### src/rtl/crossbar_pkg.sv
// crossbar_pkg: shared definitions for the crossbar_rr slice.
//   - bus command encodings
//   - arbiter FSM state type
//   - clog2 / index-width helpers used to size master-index and slave-select fields
package crossbar_pkg;

   localparam logic CMD_READ  = 1'b0;
   localparam logic CMD_WRITE = 1'b1;

   typedef enum logic {
      ST_IDLE = 1'b0,
      ST_BUSY = 1'b1
   } arb_state_t;

   // Ceiling log2, valid for value >= 1.
   function automatic int clog2(input int value);
      int r;
      r = 0;
      for (int b = 0; b < 31; b++) begin
         if ((1 << b) < value) r = b + 1;
      end
      return r;
   endfunction

   // Width of an index into n items, never narrower than one bit.
   function automatic int idx_width(input int n);
      return (n < 2) ? 1 : clog2(n);
   endfunction

   localparam int NM_DEFAULT  = 4;
   localparam int NS_DEFAULT  = 4;
   localparam int MIW_DEFAULT = idx_width(NM_DEFAULT);   // master-index width
   localparam int SSW_DEFAULT = idx_width(NS_DEFAULT);   // slave-select width

endpackage

### src/rtl/crossbar_rr_arbiter.sv
// crossbar_rr_arbiter: per-slave arbiter with IDLE/BUSY locking.
//
// Optional build macro CROSSBAR_FIXED_PRIO_EN: lowest eligible master index
// wins and the round-robin pointer is not built. Otherwise the search starts
// at the pointer and wraps.
//
// Ports:
//   clk, reset   clock, synchronous active-high reset
//   elig         per-master eligibility for this slave (used in IDLE)
//   req          raw master requests (used to detect owner drop in BUSY)
//   ack          slave acknowledge
//   gnt          one-hot grant (combinational)
//   gnt_valid    a master is being driven to the slave this cycle
//   gnt_idx      index of the granted master
//
// state   | meaning
// --------+-------------------------------------------------------------
// ST_IDLE | search eligible masters, present winner the same cycle
// ST_BUSY | winner was not acked, keep driving the latched owner
module crossbar_rr_arbiter
   import crossbar_pkg::*;
#(
   parameter int NM  = 4,
   parameter int MIW = idx_width(NM)
) (
   input  logic           clk,
   input  logic           reset,
   input  logic [NM-1:0]  elig,
   input  logic [NM-1:0]  req,
   input  logic           ack,
   output logic [NM-1:0]  gnt,
   output logic           gnt_valid,
   output logic [MIW-1:0] gnt_idx
);

   arb_state_t     state;
   logic [MIW-1:0] owner;
   logic [MIW-1:0] search_idx;
   logic           search_found;
   int             cand;

`ifndef CROSSBAR_FIXED_PRIO_EN
   logic [MIW-1:0] ptr;
   logic [MIW-1:0] next_ptr;
`endif

   always_comb begin
      search_found = 1'b0;
      search_idx   = '0;
      cand         = 0;
      for (int k = 0; k < NM; k++) begin
`ifdef CROSSBAR_FIXED_PRIO_EN
         cand = k;
`else
         cand = int'(ptr) + k;
         if (cand >= NM) cand = cand - NM;
`endif
         if (!search_found && elig[cand[MIW-1:0]]) begin
            search_found = 1'b1;
            search_idx   = cand[MIW-1:0];
         end
      end
   end

   // Grant is gated by reset so every slave-side output is quiet while reset is held.
   always_comb begin
      gnt_valid = 1'b0;
      gnt_idx   = search_idx;
      if (!reset) begin
         if (state == ST_IDLE) begin
            gnt_valid = search_found;
         end else begin
            gnt_idx   = owner;
            gnt_valid = req[owner];
         end
      end
      gnt = '0;
      if (gnt_valid) gnt[gnt_idx] = 1'b1;
   end

`ifndef CROSSBAR_FIXED_PRIO_EN
   assign next_ptr = (gnt_idx == MIW'(NM - 1)) ? '0 : gnt_idx + MIW'(1);
`endif

   always_ff @(posedge clk) begin
      if (reset) begin
         state <= ST_IDLE;
         owner <= '0;
`ifndef CROSSBAR_FIXED_PRIO_EN
         ptr   <= '0;
`endif
      end else begin
         case (state)
            ST_IDLE: begin
               if (gnt_valid) begin
                  if (ack) begin
`ifndef CROSSBAR_FIXED_PRIO_EN
                     ptr <= next_ptr;
`endif
                  end else begin
                     owner <= gnt_idx;
                     state <= ST_BUSY;
                  end
               end
            end
            ST_BUSY: begin
               // Owner abandoning its request is a protocol violation; release without
               // moving the pointer so nobody is skipped.
               if (!req[owner]) begin
                  state <= ST_IDLE;
               end else if (ack) begin
`ifndef CROSSBAR_FIXED_PRIO_EN
                  ptr <= next_ptr;
`endif
                  state <= ST_IDLE;
               end
            end
            default: state <= ST_IDLE;
         endcase
      end
   end

endmodule

### src/rtl/crossbar_rr.sv
// crossbar_rr: NM-master by NS-slave crossbar, one arbiter per slave so
// transfers to different slaves proceed concurrently. Each slave keeps a FIFO
// of master indices for outstanding reads so responses route back in order.
//
// Optional build macro CROSSBAR_FIXED_PRIO_EN selects fixed-priority
// arbitration in every slave arbiter (see crossbar_rr_arbiter).
//
// Ports:
//   clk, reset                  clock, synchronous active-high reset
//   master_req/ack/cmd          per-master handshake, cmd 0 read / 1 write
//   master_addr/wdata           packed, master i at [i*W +: W]
//   master_resp/rdata           read data return, rdata zero when resp low
//   slave_req/ack/cmd           per-slave handshake
//   slave_addr/wdata            packed, zero when slave_req low
//   slave_resp/rdata            read data from slaves
// Slave select is addr[AW-1 -: log2(NS)].
module crossbar_rr
   import crossbar_pkg::*;
#(
   parameter int NM       = 4,
   parameter int NS       = 4,
   parameter int AW       = 32,
   parameter int DW       = 32,
   parameter int RD_DEPTH = 4
) (
   input  logic             clk,
   input  logic             reset,
   input  logic [NM-1:0]    master_req,
   output logic [NM-1:0]    master_ack,
   input  logic [NM-1:0]    master_cmd,
   input  logic [NM*AW-1:0] master_addr,
   input  logic [NM*DW-1:0] master_wdata,
   output logic [NM-1:0]    master_resp,
   output logic [NM*DW-1:0] master_rdata,
   output logic [NS-1:0]    slave_req,
   input  logic [NS-1:0]    slave_ack,
   output logic [NS-1:0]    slave_cmd,
   output logic [NS*AW-1:0] slave_addr,
   output logic [NS*DW-1:0] slave_wdata,
   input  logic [NS-1:0]    slave_resp,
   input  logic [NS*DW-1:0] slave_rdata
);

   localparam int MIW = idx_width(NM);
   localparam int SSW = clog2(NS);
   localparam int FAW = clog2(RD_DEPTH);
   localparam int CW  = clog2(RD_DEPTH + 1);
   localparam logic [FAW:0] PTR_ONE = (FAW + 1)'(1);
   localparam logic [FAW:0] PTR_FULL = (FAW + 1)'(RD_DEPTH);

   logic [SSW-1:0] sel     [NM];
   logic [NM-1:0]  elig    [NS];
   logic [NM-1:0]  gnt     [NS];
   logic [MIW-1:0] gnt_idx [NS];
   logic [NS-1:0]  gnt_valid;

   logic [MIW-1:0] fifo_mem [NS][RD_DEPTH];
   logic [FAW:0]   wr_ptr   [NS];
   logic [FAW:0]   rd_ptr   [NS];
   logic [MIW-1:0] head     [NS];
   logic [NS-1:0]  full;
   logic [NS-1:0]  empty;
   logic [NS-1:0]  push;
   logic [NS-1:0]  pop;

   logic [CW-1:0]  cnt [NM];
   logic [SSW-1:0] tgt [NM];
   logic [NM-1:0]  inc;
   logic [NM-1:0]  dec;

   always_comb begin
      for (int i = 0; i < NM; i++) begin
         sel[i] = master_addr[i*AW + AW - 1 -: SSW];
      end
   end

   always_comb begin
      for (int s = 0; s < NS; s++) begin
         full[s]  = ((wr_ptr[s] - rd_ptr[s]) == PTR_FULL);
         empty[s] = (wr_ptr[s] == rd_ptr[s]);
         head[s]  = fifo_mem[s][rd_ptr[s][FAW-1:0]];
      end
   end

   // A master with reads in flight may only talk to the slave holding them,
   // which keeps its responses strictly ordered and never simultaneous.
   always_comb begin
      for (int s = 0; s < NS; s++) begin
         elig[s] = '0;
         for (int i = 0; i < NM; i++) begin
            elig[s][i] = master_req[i]
                       && (sel[i] == SSW'(s))
                       && ((master_cmd[i] == CMD_WRITE) || !full[s])
                       && ((cnt[i] == '0) || (tgt[i] == SSW'(s)));
         end
      end
   end

   for (genvar gs = 0; gs < NS; gs++) begin : g_arb
      crossbar_rr_arbiter #(
         .NM  (NM),
         .MIW (MIW)
      ) u_arb (
         .clk       (clk),
         .reset     (reset),
         .elig      (elig[gs]),
         .req       (master_req),
         .ack       (slave_ack[gs]),
         .gnt       (gnt[gs]),
         .gnt_valid (gnt_valid[gs]),
         .gnt_idx   (gnt_idx[gs])
      );
   end

   always_comb begin
      slave_req   = gnt_valid;
      slave_cmd   = '0;
      slave_addr  = '0;
      slave_wdata = '0;
      for (int s = 0; s < NS; s++) begin
         if (gnt_valid[s]) begin
            slave_cmd[s]            = master_cmd[gnt_idx[s]];
            slave_addr[s*AW +: AW]  = master_addr[int'(gnt_idx[s])*AW +: AW];
            slave_wdata[s*DW +: DW] = master_wdata[int'(gnt_idx[s])*DW +: DW];
         end
      end
   end

   always_comb begin
      master_ack = '0;
      for (int s = 0; s < NS; s++) begin
         for (int i = 0; i < NM; i++) begin
            master_ack[i] = master_ack[i] | (gnt[s][i] & slave_ack[s]);
         end
      end
   end

   always_comb begin
      push = '0;
      pop  = '0;
      for (int s = 0; s < NS; s++) begin
         push[s] = gnt_valid[s] && slave_ack[s] && (slave_cmd[s] == CMD_READ);
         pop[s]  = slave_resp[s] && !empty[s] && !reset;
      end
   end

   always_comb begin
      master_resp  = '0;
      master_rdata = '0;
      inc          = '0;
      dec          = '0;
      for (int s = 0; s < NS; s++) begin
         if (pop[s]) begin
            master_resp[head[s]] = 1'b1;
            master_rdata[int'(head[s])*DW +: DW] = master_rdata[int'(head[s])*DW +: DW]
                                                 | slave_rdata[s*DW +: DW];
            dec[head[s]] = 1'b1;
         end
         if (push[s]) inc[gnt_idx[s]] = 1'b1;
      end
   end

   // FIFO storage needs no reset; the pointers define what is valid.
   always_ff @(posedge clk) begin
      for (int s = 0; s < NS; s++) begin
         if (push[s]) fifo_mem[s][wr_ptr[s][FAW-1:0]] <= gnt_idx[s];
      end
   end

   always_ff @(posedge clk) begin
      if (reset) begin
         for (int s = 0; s < NS; s++) begin
            wr_ptr[s] <= '0;
            rd_ptr[s] <= '0;
         end
         for (int i = 0; i < NM; i++) begin
            cnt[i] <= '0;
            tgt[i] <= '0;
         end
      end else begin
         for (int s = 0; s < NS; s++) begin
            if (push[s]) begin
               wr_ptr[s]          <= wr_ptr[s] + PTR_ONE;
               tgt[gnt_idx[s]]    <= SSW'(s);
            end
            if (pop[s]) rd_ptr[s] <= rd_ptr[s] + PTR_ONE;
         end
         for (int i = 0; i < NM; i++) begin
            cnt[i] <= cnt[i] + CW'(inc[i]) - CW'(dec[i]);
         end
      end
   end

endmodule

### config.mk
export PLATFORM = asap7
export DESIGN_NAME = crossbar_rr
export DESIGN_NICKNAME = d
export VERILOG_FILES = /design/src/rtl/crossbar_pkg.sv /design/src/rtl/crossbar_rr_arbiter.sv /design/src/rtl/crossbar_rr.sv
export SDC_FILE = /design/constraint.sdc
export NUM_CORES = 1
export LEC_CHECK = 0
export BUFFER_PORTS_ARGS = -buffer_cell BUFx2_ASAP7_75t_R
export CORE_AREA = 1 1 26.8 27
export CORNER = BC
export DETAILED_ROUTE_END_ITERATION = 6
export DIE_AREA = 0 0 27.8 28
export PLACE_DENSITY = 0.89
export SYNTH_ARGS = -nofsm -noshare
export SYNTH_HDL_FRONTEND = slang
export SYNTH_SLANG_ARGS = --single-unit
### constraint.sdc
# times in ps, capacitances in fF
create_clock -name clk -period 690 [get_ports clk]
set_input_delay 69 -clock clk [delete_from_list [all_inputs] [get_ports clk]]
set_output_delay 69 -clock clk [all_outputs]
set_load 0.5 [all_outputs]
==> results of run 1 <==
-- Yosys cell counts, drive strengths merged (32+ instances only) --
library cell | count | area, um^2
AOI21 | 35 | 4.08
OR2 | 110 | 9.62
OA22 | 32 | 4.67
OR4 | 98 | 10.0
BUF | 359 | 26.9
AO22 | 162 | 21.3
AND3 | 62 | 5.42
DFFHQN | 96 | 28.0
AO221 | 96 | 14.0
OA21 | 68 | 6.94
AO222 | 94 | 16.4
AO32 | 143 | 16.7
NAND2 | 89 | 7.79
OA211 | 134 | 15.6
OR3 | 136 | 11.9
NOR2 | 49 | 4.34
INV | 84 | 3.72
AND2 | 681 | 59.6
AO21 | 592 | 51.8
-- worst max-delay path, stage by stage --
cell and delay (ps):
BUFx2 32, INVx1 53, OA211x2 89, AND3x1 31, OA211x2 53, AO221x1 37
OR4x1 30, AO21x1 17, OA211x2 27, OA22x2 21, BUFx2 14
-- state kept, by name (all words and copies together), names as in the netlist --
register,cells
fifo_mem,32
g_arb.u_arb.ptr,8
cnt,12
wr_ptr,12
rd_ptr,12
tgt,8
g_arb.u_arb.owner,8
g_arb.u_arb.state,4
-- routing by layer --
layer	global-route usage, %	vias to the layer above	part of all wire [%]
M5	7.83	98	7.5
M2	41.5	19161	24
M7	1.00	-	0.54
M4	14.4	1171	25
M3	38.9	5914	43
M1	-	13420	-
M6	0.0400	14	0.35
-- layout by cell type, fill, tap and decap left out, types with 62 or more instances in the layout --
cell	count
AO21x1	591
OR4x1	98
NAND2x1	88
AND3x1	62
BUFx2	802
OA21x2	68
AO22x1	162
OR2x2	110
AND2x2	681
AO32x1	142
AO222x2	94
DFFHQNx1	96
INVx1	81
OA211x2	134
AO221x1	95
OR3x1	136
-- cell type report --
type / count / area [um^2] / share of cell area [%]
Clock inverter: 4 / 0.612 / 0.158
Timing Repair Buffer: 830 / 61.1 / 15.7
Clock buffer: 12 / 2.11 / 0.544
Sequential cell: 96 / 28.0 / 7.21
Tap cell: 241 / 7.03 / 1.81
Multi-Input combinational cell: 2747 / 286 / 73.6
Inverter: 84 / 3.72 / 0.957
-- power by group through the flow --
stage               Sequential (mW)  Clock (mW)  Combinational [mW]
CTS                           0.342       0.165                2.35
global route                  0.345       0.171                2.45
detailed placement            0.350           0                2.34
finish                        0.342       0.166                2.41
floorplan                     0.332           0                1.93
global placement              0.349           0                2.32
-- cell families (layout without fill, tap and decap cells) --
family / Yosys count / count (layout)
buffers and inverters: 443 / 930
XOR/XNOR: 45 / 45
flip-flops: 96 / 96
AO/OA/AOI/OAI: 1427 / 1427
AND/OR/NAND/NOR: 1271 / 1271
adder cells (fa/ha/maj): 4 / 4
-- worst min path at each step --
stage | endpoint | cells past startpoint | startpoint
after global placement | fifo_mem[3][7] | 1 | fifo_mem[3][7]
final | fifo_mem[3][7] | 1 | fifo_mem[3][7]
after detailed placement | fifo_mem[3][7] | 1 | fifo_mem[3][7]
after CTS | fifo_mem[3][7] | 1 | fifo_mem[3][7]
after floorplan | fifo_mem[3][7] | 1 | fifo_mem[3][7]
after global routing | fifo_mem[3][7] | 1 | fifo_mem[3][7]
-- stage by stage --
step                total power [mW]  utilization, %  instances  instance area, um^2
floorplan                       2.26               -       3286                  344
global placement                2.67            57.7       3997                  386
detailed placement              2.69            57.8       3998                  386
CTS                             2.85            58.2       4014                  388
global route                    2.97            58.2       4014                  388
finish                          2.92            58.2       4014                  388
==> flow_metrics.tcl, run 1 <==
set metrics [dict create \
    status "complete, no violations" \
    place_ws_ps 130 \
    routedWlPerCell_um 3.61 \
    rrSetupSlack_ps 198 \
    switching_share_pct 46.2 \
    worstPathArrival_ps 522 \
    areaGrowthSynthToFinish_pct 12.8 \
    grt_usage_pct 20.9 \
    async_flop_share_pct 0 \
    grt_max_degree 73 \
    rows 96 \
    layout-drive-gt1-share_pct 54.1 \
    finalWeightedCongestion 0.718 \
    clk_pin_slew_ps 14 \
    combPwrFrac_pct 82.6 \
    cts_setup_buffers 0 \
    cp.required_ps 621 \
    cts.sink_count 96 \
    setup_slack_ps 99.2 \
    yosysWarnings 1 \
    clock.fmax_mhz 1690 \
    grt_pass1_wl_um 20300 \
    fin_nets 4174 \
    synthCells 3286 \
    tightest_slew_ps 254 \
    hold_viol 0 \
    drtPass1Iterations 5 \
    p_clk_share_pct 5.7 \
    r2r-start "rd_ptr[2][1]" \
    dr_wl_m3_um 6170 \
    synth_flop_cell "DFFHQNx1" \
    htree_levels 3 \
    clockBufferDepth 2 \
    ys_seq_area_share_pct 8.13 \
    maxSlewViolCount 0 \
    io_pins 802 \
    n_antenna_cell 0 \
    synthSimpleGateAreaFrac_pct 33.2 \
    p_seq_share_pct 11.7 \
    internal_power_mw 1.57 \
    max_slew_margin_pct 20.5 \
    grt_setup_unrepaired "false" \
    first_iter_violations 1671 \
    cp_max_fo 68 \
    drc_errors 0 \
    synth_fp_nets 3692 \
    crit_type "input pin to primary output" \
    num-fill-cells 3518 \
    synth.avg_cell_area_um2 0.105 \
    grt_overflow_total 0 \
    r2r.worst_path.cells 13 \
    setup_viol 0 \
    initial_core_util_pct 51.6 \
    wl_m4_um 3580 \
    vias 39778 \
    clkLatencyLatePin_ps 45 \
    fin_hold_ws_ps 35.8 \
    r2r-end "cnt[1][2]" \
    drt-total-wl_um 14500 \
    synth_xor_xnor_area_share_pct 2.10 \
    leakagePower_nw 282 \
    start_kind "input pin" \
    cp-end-kind "primary output" \
    hpwl_um 10600 \
    drtAntennaViolNets 0 \
    setup.worst_path.start "reset" \
    core_area_um2 668 \
    vdd_ir_drop_max_uv 3360 \
    max_cap_violations 0 \
    postCtsHoldBufs 0 \
    root_buffer "BUFx8" \
    crit_end "master_rdata[48]" \
    ctsResizeCount 0 \
    m2_length_um 3520 \
    finalCritPeriodShare_pct 85.6 \
    syn_area_um2 344 \
    avgViaCountPerCell 9.91 \
    fin_tns_setup_ps 0 \
    synth_compound_area_share_pct 47.5 \
    grt_pass1_vias 33531 \
    synth_comb_area_leader "compound AO/OA/AOI/OAI gates" \
    cts_tree "built" \
    p_switching_mw 1.35 \
    fin_skew_ps 3.31 \
    chipHeight_um 28 \
    die_area_um2 778 \
    io_buffers 801 \
    hold_class "flip-flop to flip-flop" \
    synth-seq-cells 96 \
    final.min_clock_period_ps 591 \
    cts_buffers 9 \
    synth_cell_types 43 \
    power.density_nw_per_um2 7520 \
    synthAdderAreaFrac_pct 0.237 \
    die_w_um 27.8 \
]
(Power assumes the default switching activity.)
==> run 2: changes to the inputs <==
--- a/config.mk
+++ b/config.mk
@@ -6,11 +6,11 @@
 export NUM_CORES = 1
 export LEC_CHECK = 0
 export BUFFER_PORTS_ARGS = -buffer_cell BUFx2_ASAP7_75t_R
-export CORE_AREA = 1 1 26.8 27
+export CORE_MARGIN = 1
+export CORE_UTILIZATION = 55
 export CORNER = BC
 export DETAILED_ROUTE_END_ITERATION = 6
-export DIE_AREA = 0 0 27.8 28
-export PLACE_DENSITY = 0.89
+export PLACE_DENSITY_LB_ADDON = 0.1
 export SYNTH_ARGS = -nofsm -noshare
 export SYNTH_HDL_FRONTEND = slang
 export SYNTH_SLANG_ARGS = --single-unit
==> constraint.sdc (replaced) <==
# times in ps, capacitances in fF
create_clock -name clk -period 605 [get_ports clk]
set_input_delay 60.5 -clock clk [delete_from_list [all_inputs] [get_ports clk]]
set_output_delay 60.5 -clock clk [all_outputs]
set_load 0.5 [all_outputs]
==> flow_metrics.tcl, run 2 (same netlist as run 1, synthesis figures left out) <==
set metrics [dict create \
    status "complete, no violations" \
    r2r-end "cnt[2][2]" \
    die_area_um2 730 \
    leakagePower_nw 283 \
    crit_end "slave_addr[7]" \
    power.density_nw_per_um2 8610 \
    max_slew_margin_pct 2.97 \
    grt_use_m2_pct 45.0 \
    cp.required_ps 545 \
    worstPathArrival_ps 511 \
    clkLatencyLatePin_ps 45 \
    die_w_um 27.0 \
    cp-end-kind "primary output" \
    grt_pass1_vias 34630 \
    setup_slack_ps 33.4 \
    cts.sink_count 96 \
    vias 39887 \
    switching_share_pct 46.6 \
    root_buffer "BUFx8" \
    clockBufferDepth 2 \
    start_kind "flip-flop" \
    clock.fmax_mhz 1750 \
    cts_tree "built" \
    max_stage_delay_ps 60 \
    grt_setup_unrepaired "false" \
    hold_class "flip-flop to flip-flop" \
    hold_viol 0 \
    cp_max_fo 72 \
    setup.worst_path.start "rd_ptr[0][1]" \
    p_seq_share_pct 11.6 \
    fin_tns_setup_ps 0 \
    vdd_ir_drop_max_uv 3810 \
    grt_max_degree 81 \
    largest_reg_flops 32 \
    drc_errors 0 \
    crit_family "simple AND/OR/NAND/NOR gates" \
    drtAntennaViolNets 0 \
    drtPass1Iterations 5 \
    grt_usage_pct 22.4 \
    grt_pass1_wl_um 20700 \
    fin_skew_ps 4.98 \
    path_buf_inv 2 \
    top_usage_layer "M2" \
    drt-total-wl_um 14600 \
    hpwl_um 10400 \
    tightest_slew_ps 310 \
    finalCritPeriodShare_pct 94.5 \
    crit_type "flip-flop to primary output" \
    fin_nets 4185 \
    n_antenna_cell 0 \
    rows 92 \
    m3_usage_pct 44.1 \
    r2r.worst_path.cells 12 \
    layout_common_cells "BUFx2, AND2x2, AO21x1" \
    io_buffers 801 \
    r2r-start "rd_ptr[2][0]" \
    io_pins 802 \
    p_switching_mw 1.56 \
    areaGrowthSynthToFinish_pct 13.0 \
    finalPower_mw 3.35 \
    core_area_um2 620 \
    path_cells "XOR2x2, OR4x1, NAND2x1, AO21x1, AO32x1, AOI221x1, BUFx3, AND2x2, AO21x1, AO222x2, AND2x2, BUFx2" \
    finalCoreUtilization_pct 62.7 \
    htree_levels 3 \
    place_ws_ps 92.4 \
    ctsResizeCount 0 \
    combPwrFrac_pct 82.9 \
    postCtsHoldBufs 0 \
    grtUsagem4_pct 10.7 \
    routedWlPerCell_um 3.67 \
    grt_overflow_total 0 \
    p_clk_share_pct 5.5 \
    initial_core_util_pct 55.6 \
    rrSetupSlack_ps 107 \
    avgViaCountPerCell 10.1 \
    critical_path_depth 12 \
    cts_buffers 9 \
    layout-drive-gt1-share_pct 54.2 \
    final.min_clock_period_ps 572 \
    max_cap_violations 0 \
    setup_viol 0 \
    num-fill-cells 3530 \
    slowest_stage "DFFHQNx1" \
    min_from "fifo_mem[3][7]" \
    maxSlewViolCount 0 \
    cts_setup_buffers 0 \
    internal_power_mw 1.79 \
    first_iter_violations 1398 \
    layout_commonest_cell "BUFx2" \
    clk_pin_slew_ps 19 \
    finalWeightedCongestion 0.668 \
    chipHeight_um 27.0 \
]
run 2: cell types whose count changed in the layout (fill, tap and decap cells not counted), sizes merged:
cell     change
BUF          +8
INV          -1
CKINVDC      +4
run 2: through the flow:
stage          hold WS [ps]  instance area [um^2]  std cells
4_1_cts                36.0                   389       3968
6_report               35.9                   389       3968
3_3_place_gp           34.9                   385       3952
5_1_grt                37.3                   389       3968
2_1_floorplan          34.0                   344       3286
3_5_place_dp           35.8                   385       3952
run 2: how the worst min path moves through the flow:
| stage | endpoint | slack (ps) | cells after the start |
|---|---|---|---|
| after floorplan | fifo_mem[3][7] | 34 | 1 |
| after global placement | fifo_mem[3][7] | 35 | 1 |
| after detailed placement | fifo_mem[3][7] | 36 | 1 |
| after CTS | fifo_mem[3][7] | 36 | 1 |
| final | fifo_mem[3][7] | 36 | 1 |
| after global routing | fifo_mem[3][7] | 37 | 1 |
run 2: layout make-up:
class,count,area (um^2),share of cell area (%)
Timing Repair Buffer,841,62.5,16.1
Clock buffer,9,1.57,0.405
Inverter,84,3.72,0.956
Sequential cell,96,28.0,7.20
Tap cell,184,5.37,1.38
Multi-Input combinational cell,2747,286,73.5
Clock inverter,7,1.90,0.487
run 2: power groups by stage:
| stage | Combinational (mW) | Sequential, mW | Clock [mW] |
|---|---|---|---|
| after floorplan | 2.20 | 0.378 | 0 |
| after global placement | 2.67 | 0.397 | 0 |
| after detailed placement | 2.69 | 0.399 | 0 |
| after CTS | 2.70 | 0.390 | 0.184 |
| after global routing | 2.83 | 0.393 | 0.191 |
| final | 2.78 | 0.390 | 0.184 |
run 2: layer usage:
metal / vias up / wire length [um] / share of wire, %
M6: 22 / 49 / 0.34
M1: 13441 / - / -
M4: 996 / 3000 / 21
M2: 20066 / 3780 / 26
M3: 5295 / 6580 / 45
M7: - / 40 / 0.27
M5: 67 / 1110 / 7.6
==> run 3: changes to the inputs <==
--- a/config.mk
+++ b/config.mk
@@ -6,6 +6,7 @@
 export NUM_CORES = 1
 export LEC_CHECK = 0
 export BUFFER_PORTS_ARGS = -buffer_cell BUFx2_ASAP7_75t_R
+export CORE_ASPECT_RATIO = 1.2
 export CORE_MARGIN = 1
 export CORE_UTILIZATION = 55
 export CORNER = BC
==> flow_metrics.tcl, run 3 (same netlist as run 1, synthesis figures left out) <==
set metrics [dict create \
    grt_overflow_total 0 \
    grt_pass1_vias 34476 \
    hpwl_um 10200 \
    hold_depth 1 \
    drt-total-wl_um 14400 \
    p_switching_mw 1.55 \
    cp-end-kind "primary output" \
    first_iter_violations 1244 \
    chipHeight_um 29.4 \
    core_area_um2 621 \
    p_clk_share_pct 6.2 \
    tightest_slew_ps 281 \
    max_slew_margin_pct 12.2 \
    n_antenna_cell 0 \
    cts.sink_count 96 \
    clk_pin_slew_ps 16 \
    dr_wl_m3_um 6590 \
    wl_m4_um 2850 \
    die_area_um2 730 \
    slowest_stage "AO32x1" \
    crit_type "flip-flop to primary output" \
    cts_tree "built" \
    grt_pass1_wl_um 20500 \
    clockBufferDepth 2 \
    maxSlewViolCount 0 \
    cts_buffers 9 \
    path_buf_inv 2 \
    avgViaCountPerCell 9.93 \
    drtPass1Iterations 7 \
    cp_max_fo 38 \
    grt_usage_pct 22.2 \
    cp.required_ps 545 \
    fin_tns_setup_ps 0 \
    max_stage_delay_ps 83 \
    crit_family "compound AO/OA/AOI/OAI gates" \
    power.density_nw_per_um2 8650 \
    finalPower_mw 3.36 \
    initial_core_util_pct 55.4 \
    hold_viol 0 \
    die_w_um 24.8 \
    path_cells "INVx2, OA211x2, OR2x2, OA211x2, AO32x1, AO32x1, OR4x1, AO21x1, OA211x2, OA22x2, BUFx2" \
    combPwrFrac_pct 82.1 \
    worstPathArrival_ps 507 \
    vias 39593 \
    switching_share_pct 46.1 \
    hold_class "flip-flop to flip-flop" \
    m2_length_um 3740 \
    areaGrowthSynthToFinish_pct 13.0 \
    finalWeightedCongestion 0.663 \
    final.min_clock_period_ps 568 \
    routedWlPerCell_um 3.61 \
    root_buffer "BUFx8" \
    htree_levels 3 \
    dpl-instance-area_um2 386 \
    largest_reg_flops 32 \
    io_buffers 801 \
    critical_path_depth 11 \
    finalCoreUtilization_pct 62.6 \
    setup_viol 0 \
    r2r.worst_path.cells 13 \
    postCtsHoldBufs 0 \
    drtAntennaViolNets 0 \
    finalCritPeriodShare_pct 93.9 \
    status "complete, no violations" \
    cts_setup_buffers 0 \
    grt_max_degree 80 \
    internal_power_mw 1.81 \
    io_pins 802 \
    start_kind "flip-flop" \
    layout-drive-gt1-share_pct 54.2 \
    layout_commonest_cell "BUFx2" \
    vdd_ir_drop_max_uv 3190 \
    clkLatencyLatePin_ps 45 \
    p_seq_share_pct 11.6 \
    ctsResizeCount 0 \
    leakagePower_nw 284 \
    drc_errors 0 \
    clock.fmax_mhz 1760 \
    final_cell_area_um2 389 \
    grt_setup_unrepaired "false" \
    layout_common_cells "BUFx2, AND2x2, AO21x1" \
    max_cap_violations 0 \
    fin_skew_ps 4.04 \
    rows 101 \
    path_common_cell "OA211x2" \
    fin_nets 4185 \
]
run 3: changes by cell type in the layout (fill, tap and decap cells not counted), sizes merged:
cell     before  now
BUF         850  852
CKINVDC       5    3
run 3: per-layer routing:
layer	vias up	part of all wire [%]	GRT usage (%)
M7	-	0.084	0.168
M6	2	0.063	0.0934
M5	20	8.1	9.98
M4	978	20	10.3
M3	5187	46	44.5
M2	19963	26	43.7
M1	13443	-	-
run 3: worst paths after layout:
path | from | to | slack [ps]
setup reg to reg | rd_ptr[3][1] | cnt[2][2] | 128
hold reg to reg | fifo_mem[3][7] | fifo_mem[3][7] | 36
setup / recovery | rd_ptr[1][0] | master_rdata[45] | 37
hold / removal | fifo_mem[3][7] | fifo_mem[3][7] | 36
run 3: area by class of cell:
cell class / instances / area [um^2]
multi-input combinational: 2747 / 286
inverter: 84 / 3.72
fill: 3587 / 232
clock buffer: 11 / 2.25
sequential: 96 / 28.0
clock inverter: 5 / 1.18
tap: 202 / 5.89
timing repair buffer: 841 / 62.3
run 3: power by group through the flow:
stage               clock, mW  combinational [mW]  sequential (mW)
detailed placement          0                2.68            0.400
floorplan                   0                2.20            0.378
finish                  0.210                2.76            0.392
CTS                     0.212                2.69            0.392
global route            0.218                2.81            0.395
global placement            0                2.66            0.399
run 3: worst reg2reg max path: cells and delay by family, from the launching register on:
kind | cells | stage delay, ps
flip-flops | 1 | 68
AND/OR/NAND/NOR | 7 | 222
XOR/XNOR | 3 | 87
AO/OA/AOI/OAI | 2 | 71
adder cells (fa/ha/maj) | 1 | 22
run 3: stage by stage:
stage	hold slack [ps]	setup slack, ps	cells
after global routing	37.1	30.8	3986
after global placement	35.2	92.7	3970
after floorplan	34.0	207	3286
after CTS	35.8	47.3	3986
after detailed placement	35.5	85.2	3970
final	35.5	37.2	3986
